===== src/rtl/codec_startup_pkg.sv =====
// Shared types and constants for the CODEC start-up sequencer:
// state encoding, default cycle counts at 12 MHz, and the counter-width helper.
package codec_startup_pkg;

    typedef enum logic [2:0] {
        IDLE       = 3'd0,
        PDN_LOW    = 3'd1,
        PDN_SETTLE = 3'd2,
        INIT_WAIT  = 3'd3,
        UNMUTE     = 3'd4,
        RUN        = 3'd5,
        FAULT      = 3'd6
    } state_e;

    localparam int unsigned DEF_PDN_CYCLES    = 1200;
    localparam int unsigned DEF_SETTLE_CYCLES = 12000;
    localparam int unsigned DEF_INIT_TIMEOUT  = 1200000;
    localparam int unsigned DEF_UNMUTE_CYCLES = 120000;
    localparam int unsigned DEF_MAX_RETRIES   = 3;

    // A zero cycle count would make a timed state meaningless, so it means one cycle.
    function automatic int unsigned clamp1(input int unsigned v);
        return (v == 0) ? 1 : v;
    endfunction

    // One bit more than needed for the longest interval, so N-1 always fits.
    function automatic int unsigned cnt_width(input int unsigned a,
                                              input int unsigned b,
                                              input int unsigned c,
                                              input int unsigned d);
        int unsigned m;
        m = clamp1(a);
        if (clamp1(b) > m) m = clamp1(b);
        if (clamp1(c) > m) m = clamp1(c);
        if (clamp1(d) > m) m = clamp1(d);
        return $clog2(m) + 1;
    endfunction

endpackage


===== src/rtl/codec_startup_seq.sv =====
// CODEC bring-up sequencer in the 12 MHz domain: power-down pulse, settle wait,
// I2C init handshake with timeout, unmute delay, then audio enable.
// One FSM shares a single down-counter across all timed states; every output
// is registered from the current state, so outputs lag the state by one cycle.
// Optional build macro CODEC_STARTUP_RETRY_EN: init failures re-power the CODEC
// up to MAX_RETRIES times before giving up in FAULT.
module codec_startup_seq
    import codec_startup_pkg::*;
#(
`ifdef CODEC_STARTUP_RETRY_EN
    parameter int unsigned MAX_RETRIES   = DEF_MAX_RETRIES,
`endif
    parameter int unsigned PDN_CYCLES    = DEF_PDN_CYCLES,
    parameter int unsigned SETTLE_CYCLES = DEF_SETTLE_CYCLES,
    parameter int unsigned INIT_TIMEOUT  = DEF_INIT_TIMEOUT,
    parameter int unsigned UNMUTE_CYCLES = DEF_UNMUTE_CYCLES
) (
    input  logic       clk_12m,
    input  logic       rst_n,
    input  logic       restart,
    input  logic       init_done,
    input  logic       init_err,
    output logic       codec_pdn_n,
    output logic       init_req,
    output logic       audio_en,
    output logic       fault,
    output logic [2:0] state_o
);

    localparam int unsigned CW = cnt_width(PDN_CYCLES, SETTLE_CYCLES, INIT_TIMEOUT, UNMUTE_CYCLES);
    typedef logic [CW-1:0] cnt_t;

    localparam cnt_t PDN_LOAD    = cnt_t'(clamp1(PDN_CYCLES) - 1);
    localparam cnt_t SETTLE_LOAD = cnt_t'(clamp1(SETTLE_CYCLES) - 1);
    localparam cnt_t INIT_LOAD   = cnt_t'(clamp1(INIT_TIMEOUT) - 1);
    localparam cnt_t UNMUTE_LOAD = cnt_t'(clamp1(UNMUTE_CYCLES) - 1);

`ifdef CODEC_STARTUP_RETRY_EN
    localparam int unsigned MAXR_N = clamp1(MAX_RETRIES);
    localparam int unsigned RW     = $clog2(MAXR_N + 1);
    localparam logic [RW-1:0] MAXR_VAL = RW'(MAXR_N);

    logic [RW-1:0] retry_q, retry_d;
`endif

    state_e     state_q, state_d;
    cnt_t       cnt_q, cnt_d;
    logic       entry_q, entry_d;
    logic       init_fail;

    logic       pdn_q, pdn_d;
    logic       req_q, req_d;
    logic       audio_q, audio_d;
    logic       fault_q, fault_d;
    logic [2:0] state_out_q;

    // Next state, counter reload/decrement and the registered-output next values.
    always_comb begin
        state_d   = state_q;
        cnt_d     = cnt_q;
        init_fail = 1'b0;
`ifdef CODEC_STARTUP_RETRY_EN
        retry_d   = retry_q;
`endif

        if (restart && (state_q != IDLE)) begin
            state_d = PDN_LOW;
            cnt_d   = PDN_LOAD;
`ifdef CODEC_STARTUP_RETRY_EN
            retry_d = '0;
`endif
        end else begin
            case (state_q)
                IDLE: begin
                    state_d = PDN_LOW;
                    cnt_d   = PDN_LOAD;
                end
                PDN_LOW: begin
                    if (cnt_q == '0) begin
                        state_d = PDN_SETTLE;
                        cnt_d   = SETTLE_LOAD;
                    end else begin
                        cnt_d = cnt_q - cnt_t'(1);
                    end
                end
                PDN_SETTLE: begin
                    if (cnt_q == '0) begin
                        state_d = INIT_WAIT;
                        cnt_d   = INIT_LOAD;
                    end else begin
                        cnt_d = cnt_q - cnt_t'(1);
                    end
                end
                INIT_WAIT: begin
                    if (init_err) begin
                        init_fail = 1'b1;
                    end else if (init_done) begin
                        state_d = UNMUTE;
                        cnt_d   = UNMUTE_LOAD;
                    end else if (cnt_q == '0) begin
                        init_fail = 1'b1;
                    end else begin
                        cnt_d = cnt_q - cnt_t'(1);
                    end
                end
                UNMUTE: begin
                    if (cnt_q == '0) begin
                        state_d = RUN;
                        cnt_d   = '0;
`ifdef CODEC_STARTUP_RETRY_EN
                        retry_d = '0;
`endif
                    end else begin
                        cnt_d = cnt_q - cnt_t'(1);
                    end
                end
                RUN, FAULT: begin
                    cnt_d = '0;
                end
                default: begin
                    state_d = IDLE;
                    cnt_d   = '0;
                end
            endcase

            if (init_fail) begin
`ifdef CODEC_STARTUP_RETRY_EN
                if (retry_q == MAXR_VAL) begin
                    state_d = FAULT;
                    cnt_d   = '0;
                end else begin
                    retry_d = retry_q + RW'(1);
                    state_d = PDN_LOW;
                    cnt_d   = PDN_LOAD;
                end
`else
                state_d = FAULT;
                cnt_d   = '0;
`endif
            end
        end

        entry_d = (state_d != state_q);
        pdn_d   = !((state_q == IDLE) || (state_q == PDN_LOW) || (state_q == FAULT));
        req_d   = (state_q == INIT_WAIT) && entry_q;
        audio_d = (state_q == RUN);
        fault_d = (state_q == FAULT);
    end

    // State, counter and output registers; reset forces everything back at once.
    always_ff @(posedge clk_12m) begin
        if (!rst_n) begin
            state_q     <= IDLE;
            cnt_q       <= '0;
            entry_q     <= 1'b0;
            pdn_q       <= 1'b0;
            req_q       <= 1'b0;
            audio_q     <= 1'b0;
            fault_q     <= 1'b0;
            state_out_q <= 3'd0;
        end else begin
            state_q     <= state_d;
            cnt_q       <= cnt_d;
            entry_q     <= entry_d;
            pdn_q       <= pdn_d;
            req_q       <= req_d;
            audio_q     <= audio_d;
            fault_q     <= fault_d;
            state_out_q <= state_q;
        end
    end

`ifdef CODEC_STARTUP_RETRY_EN
    // Retry budget consumed by failed init attempts.
    always_ff @(posedge clk_12m) begin
        if (!rst_n) begin
            retry_q <= '0;
        end else begin
            retry_q <= retry_d;
        end
    end
`endif

    assign codec_pdn_n = pdn_q;
    assign init_req    = req_q;
    assign audio_en    = audio_q;
    assign fault       = fault_q;
    assign state_o     = state_out_q;

endmodule


===== config.mk =====
export PLATFORM = ihp-sg13g2
export DESIGN_NAME = codec_startup_seq
export DESIGN_NICKNAME = d
export VERILOG_FILES = /design/src/rtl/codec_startup_pkg.sv /design/src/rtl/codec_startup_seq.sv
export SDC_FILE = /design/constraint.sdc
export NUM_CORES = 1
export LEC_CHECK = 0
export ABC_AREA = 1
export BUFFER_PORTS_ARGS = -buffer_cell sg13g2_buf_4
export CAP_MARGIN = 20
export CORE_MARGIN = 20
export CORE_UTILIZATION = 35
export CTS_CLUSTER_SIZE = 6
export DETAILED_ROUTE_END_ITERATION = 8
export PLACE_DENSITY = 0.54
export SYNTH_ARGS = -nofsm -noshare
export SYNTH_HDL_FRONTEND = slang
export SYNTH_SLANG_ARGS = --single-unit

===== constraint.sdc =====
create_clock -name clk_12m -period 1.3 [get_ports clk_12m]
set_input_delay 0.195 -clock clk_12m [delete_from_list [all_inputs] [get_ports clk_12m]]
set_output_delay 0.195 -clock clk_12m [all_outputs]
set_load 0.03 [all_outputs]

==> results.tsv, run 1 <==
metric	value	unit
Avg WL per Cell	16.4	um
xor/xnor share of the synthesized area	3.50	%
CTS tree	done	
CP Launch Type	register	
commonest non-fill, non-tap cell in the layout	buf_1	
Post-Syn Instances	238	
Sw Pwr	589	uW
Die W	137	um
DR vias	1693	
sequential area share after synthesis	48.7	%
area share of the largest cell type after synthesis	48.7	%
largest net degree at the start of global routing	9	
Clk pin slew, worst setup/hold paths	0.04	ns
layout cell share with drive strength beyond 1	20.9	%
Pins Over Slew Limit	0	
Pwr Density	577	nW/um2
DRT Metal2 WL	3.22	mm
Netlist cell types	26	
Final nets	359	
Row Count	25	
initial antenna violation count	0	
ant diodes	0	
Initial Util	36.2	%
Final period util	107	%
worst setup slack after layout	-0.0947	ns
Flop pwr share	58.6	%
first-pass GRT wire length	9.75	mm
Tightest Pin Transition	0.242	ns
Worst setup EP type	register	
critical setup path kind	register to register	
most frequent cells in the layout	buf_1, nand2_1, inv_1, tiehi, dfrbpq_1	
Final Hold Violating Endpoints	0	
fill cell count	588	
routed wire length	5.89	mm
clock latency on the worst-skew pair	0.23	ns
RSZ-0062 raised after global routing	yes	
max-fanout violation count	0	
Synth-to-Final Area Change	34.3	%
post-synthesis simple-gate area fraction	33.3	%
Bufs on Longest Clock Path	2	
grt ovf	0	
Num CTS Buffers	9	
complex-gate fraction of the synthesized area	6.07	%
Clock power frac	20.6	%
internal power	1980	uW
Syn Std Cell Area	3320	um2
Root Buffer	buf_4	
htree depth	3	
mux share of post-synthesis cell area	0	%
#FFs+latches synth	33	
drt pass-1 iters	4	
post-placement cell area	4020	um2
Port Buffers	11	
Die Footprint	18900	um2
Max Freq	717	MHz
largest cells by area after synthesis	dfrbpq_1, nand2_1, nor2_1	
vias in the first global route	1730	
CP arrival	1.50	ns
Syn Area/Cell	13.9	um2
status	finished, violations left	
1st-iter DRT viols	95	
P_leak	0.308	uW
detailed-placement wirelength estimate	4.54	mm
WL Metal3	2.54	mm
Worst Hold Class	input port to register	
Setup Skew	0.00680	ns
routed wl Metal4	125	um
RD Place Congestion	0.481	
Ys Warns	1	
Total Routing Usage GR	4.60	%
critical path required time	1.41	ns
Die H	137	um
ANT nets after route	0	
Period minus WS final	1.39	ns
largest family of logic cells by synthesized area	simple AND/OR/NAND/NOR gates	
maxcap violations	0	
CP Max Fanout	4	
cell accounting for the most synthesized area	dfrbpq_1	
Core ar.	9160	um2
# Taps	0	
Placement Setup Slack	-0.0801	ns
post-route cell area	4450	um2
clock sinks	33	
DRC viols	0	
failing checks	setup timing	
Ports	12	
final setup fails	20	
vias per cell	4.72	
Sw Share	22.9	%
Worst VDD drop	14900	uV
hold_ws	0.142	ns
relative slew slack	90.4	%
CTS Hold Buffers Added	0	
Comb pwr share	20.7	%
## Yosys cell counts
library cell	n
buf_8	1
nor4_1	1
nand4_1	1
nor2_2	5
a21oi_1	11
inv_2	4
xor2_1	1
nor2_1	25
nor3_2	1
nand3_1	16
nor3_1	11
nor2b_1	3
and2_1	1
and3_1	3
buf_4	2
o21ai_1	8
dfrbpq_1	33
a221oi_1	2
nand2_2	2
inv_1	33
tiehi	1
nand2b_2	1
nand2_1	59
nand2b_1	5
xnor2_1	7
inv_4	1
## power by group through the flow
stage | Clock, uW | Sequential (uW) | Combinational, uW
final | 530 | 1510 | 533
after global routing | 604 | 1510 | 593
after CTS | 557 | 1510 | 484
after detailed placement | 0 | 1520 | 447
after global placement | 0 | 1520 | 446
after floorplan | 0 | 1520 | 290
## worst max-delay path, cell delays in order, from the launching register on
cell and delay, ns:
dfrbpq_1 0.18, inv_1 0.04, nand2b_1 0.09, nor2_1 0.08, nand3_1 0.13, nor3_2 0.15
nand2_2 0.10, buf_1 0.09, inv_2 0.04, nand3_1 0.09, nand3_1 0.07, nand2_1 0.05
nand2_1 0.05, nand2_1 0.07, nand2_2 0.04
## flip-flops by register name, summed over array words and instances (netlist names)
signal / count
entry_q: 1
state_q: 3
codec_pdn_n: 1
state_o: 3
fault: 1
audio_en: 1
cnt_q: 22
init_req: 1
## stage by stage
step                setup TNS, ns  total power, uW  util [%]  instances
floorplan                 -0.0677             1810         -        270
global placement           -0.418             1960      43.9        326
detailed placement         -0.404             1970      43.9        326
CTS                        -0.335             2550      47.4        357
global route                -3.81             2710      48.6        359
finish                     -0.994             2570      48.6        359
## timing repair
action / CTS / global route
setup buffers: 15 / 5
pin swaps: 4 / 10
gates resized for setup: 14 / 22
endpoints found under the setup margin: 12 / 25
## layer usage
layer	vias up	global-route usage (%)	part of all wire (%)
Metal2	702	11.9	55
Metal3	17	7.07	43
Metal5	-	0	0.034
Metal4	2	0	2.1
Metal1	972	-	-
## cell type report
type / count / area (um2) / share of cell area, %
Sequential cell: 33 / 1620 / 36.4
Tie cell: 33 / 240 / 5.38
Clock inverter: 7 / 38.1 / 0.855
Timing Repair Buffer: 76 / 671 / 15.1
Clock buffer: 9 / 131 / 2.93
Multi-Input combinational cell: 163 / 1530 / 34.3
Inverter: 38 / 225 / 5.05
## final timing paths
kind	from	end	slack (ns)	cells after the start
setup / recovery	cnt_q[13]$_SDFFE_PP0P_	entry_q$_SDFF_PN0_	-0.09	14
hold / removal	rst_n	state_o[1]$_SDFF_PN0_	0.14	3
setup reg to reg	cnt_q[13]$_SDFFE_PP0P_	entry_q$_SDFF_PN0_	-0.09	14
hold reg to reg	entry_q$_SDFF_PN0_	init_req$_SDFF_PN0_	0.27	1
## cells by family after synthesis
family,Yosys count
other cells,1
compound gates,21
buf+inv,41
flops,33
simple gates,134
xor+xnor,8
(Power assumes the default switching activity.)
==> run 2, diff against run 1 <==
--- a/config.mk
+++ b/config.mk
@@ -8,6 +8,7 @@
 export ABC_AREA = 1
 export BUFFER_PORTS_ARGS = -buffer_cell sg13g2_buf_4
 export CAP_MARGIN = 20
+export CORE_ASPECT_RATIO = 0.7
 export CORE_MARGIN = 20
 export CORE_UTILIZATION = 35
 export CTS_CLUSTER_SIZE = 6
==> run 2 against run 1 <==
The run still ends with setup timing unresolved. Via count grew 4.0%. Cell area grew 5.6%. Wire length grew 11%. Combinational power grew 10%.
==> results.tsv, run 2 (synthesized netlist as in run 1, its figures left out) <==
metric	value	unit	change
status	finished, violations left		
failing checks	setup timing		
Period minus WS final	1.39	ns	-0.00935 ns
max FFs per register	22		unchanged
first-pass GRT wire length	10.7	mm	+10%
initial antenna violation count	0		unchanged
Max stage delay on crit path	0.18	ns	about the same
Final Hold Violating Endpoints	0		unchanged
Pins Over Slew Limit	0		unchanged
Setup Skew	0.00786	ns	+0.00105 ns
ant diodes	0		unchanged
r2r setup slk	-0.09	ns	about the same
grt ovf	0		unchanged
DRT Metal2 WL	3.32	mm	+3.2%
post-route cell area	4700	um2	+5.6%
1st-iter DRT viols	98		+3.2%
Avg WL per Cell	17.4	um	+6.3%
R2R Path End	entry_q$_SDFF_PN0_		
CP Max Fanout	4		unchanged
Most flops, register	cnt_q		
most frequent cells in the layout	buf_1, inv_1, tiehi, nand2_2		
routed wl Metal4	121	um	-3.2%
Setup crit start	cnt_q[2]$_SDFF_PN0_		
hold path startpoint	rst_n		
# Taps	0		unchanged
ANT nets after route	0		unchanged
Sw Share	23.9	%	+0.96 points
Die H	121	um	-12%
routed wire length	6.56	mm	+11%
hold endpoint	state_o[1]$_SDFF_PN0_		
drt pass-1 iters	4		unchanged
Row Count	20		-20%
relative slew slack	89.5	%	-0.85 points
worst hold stages	3		unchanged
P_leak	0.270	uW	-12%
CTS Hold Buffers Added	0		unchanged
R2R Path Start	cnt_q[2]$_SDFF_PN0_		
post-placement cell area	4100	um2	+1.8%
critical setup path kind	register to register		
DRC viols	0		unchanged
detailed-placement wirelength estimate	4.81	mm	+6.1%
RSZ-0062 raised after global routing	yes		
Comb pwr share	22.4	%	+1.7 points
final setup TNS	-0.926	ns	+0.0679 ns
total design power	2620	uW	+2.1%
CTS tree	done		
Flop pwr share	57.4	%	-1.2 points
clock sinks	33		unchanged
critical path required time	1.42	ns	about the same
Final nets	376		+4.7%
WL Metal3	3.11	mm	+23%
Die W	156	um	+14%
vias in the first global route	1932		+12%
worst path cell trace	nor2_2 > nand2_2 > nor2_2 > nand3_1 > nor3_2 > nand2_2 > buf_1 > inv_2 > nand3_1 > nand3_1 > nand2_1 > nand2_2 > nand2_1 > nand2_2		
htree depth	3		unchanged
Synth-to-Final Area Change	41.8	%	
max-fanout violation count	0		unchanged
Core ar.	8780	um2	-4.2%
RD Place Congestion	0.478		-0.56%
Sw Pwr	626	uW	+6.4%
Clk pin slew, worst setup/hold paths	0.04	ns	about the same
Pwr Density	558	nW/um2	-3.3%
Tightest Pin Transition	0.263	ns	+0.0213 ns
Port Buffers	11		unchanged
internal power	2000	uW	+0.82%
Worst Hold Class	input port to register		
layout cell share with drive strength beyond 1	28.7	%	+7.8 points
final setup fails	20		unchanged
FF-to-FF path depth	14		unchanged
worst setup slack after layout	-0.0853	ns	+0.00935 ns
clock latency on the worst-skew pair	0.23	ns	about the same
Total Routing Usage GR	5.22	%	+0.62 points
CP arrival	1.50	ns	about the same
Bufs on Longest Clock Path	2		unchanged
maxcap violations	0		unchanged
Worst setup EP type	register		
Num CTS Buffers	9		unchanged
Top Layer Used	Metal4		
vias per cell	4.68		-0.74%
slowest cell on the critical path	dfrbpq_1		
Final period util	107	%	-0.72 points
DR vias	1760		+4.0%
Clock power frac	20.2	%	-0.4 points
commonest non-fill, non-tap cell in the layout	buf_1		
CP most frequent cell	nand2_2		
Die Footprint	19000	um2	+0.66%
Max Freq	722	MHz	+0.68%
largest net degree at the start of global routing	9		unchanged
Initial Util	37.8	%	+1.6 points
Ports	12		unchanged
Root Buffer	buf_4		
Worst VDD drop	5940	uV	-60%
CP Launch Type	register		
## run 2: worst max-delay path by stage
stage                                   endpoint  cells after the start
final                         entry_q$_SDFF_PN0_                     14
after CTS                 cnt_q[17]$_SDFFE_PP0P_                     12
after global routing          entry_q$_SDFF_PN0_                     13
after floorplan             cnt_q[10]$_SDFF_PN0_                     13
after detailed placement   cnt_q[8]$_SDFFE_PP0P_                     11
after global placement    cnt_q[20]$_SDFFE_PP0P_                     11
## run 2: power groups by stage
stage                     clock network, uW  registers, uW  logic (uW)
after detailed placement                  0           1520         455
after global placement                    0           1520         457
after CTS                               552           1500         516
final                                   531           1510         587
after floorplan                           0           1520         290
after global routing                    609           1510         655
## run 2: stage by stage
step                instances  setup WS [ns]  hold slack (ns)  utilization [%]
finish                    376        -0.0853            0.138             53.6
global route              376         -0.213            0.130             53.6
global placement          337        -0.0747            0.284             46.7
detailed placement        337         -0.148            0.281             46.7
floorplan                 270        -0.0163            0.257                -
CTS                       372         -0.120            0.128             51.4
## run 2: routing by layer
metal | track usage (%) | vias to the layer above
Metal1 | - | 1012
Metal5 | 0 | -
Metal2 | 11.9 | 727
Metal4 | 0 | 0
Metal3 | 9.30 | 21
## run 2: worst max-delay path: cells and delay by family, from the launching register on
kind | cells | cell delay (ns)
buffers and inverters | 2 | 0.13
AND/OR/NAND/NOR | 12 | 0.95
flip-flops | 1 | 0.18
## run 2: layout make-up
type                       count  area (um2)
fill                         546        4080
timing repair buffer          93         804
sequential                    33        1620
tie                           33         240
inverter                      38         230
clock buffer                   9         131
clock inverter                 7        38.1
multi-input combinational    163        1640
## run 2: what timing repair did
item,CTS,global route
gates resized for setup,30,42
endpoints found under the setup margin,26,26
setup buffers,20,10
pin swaps,15,19
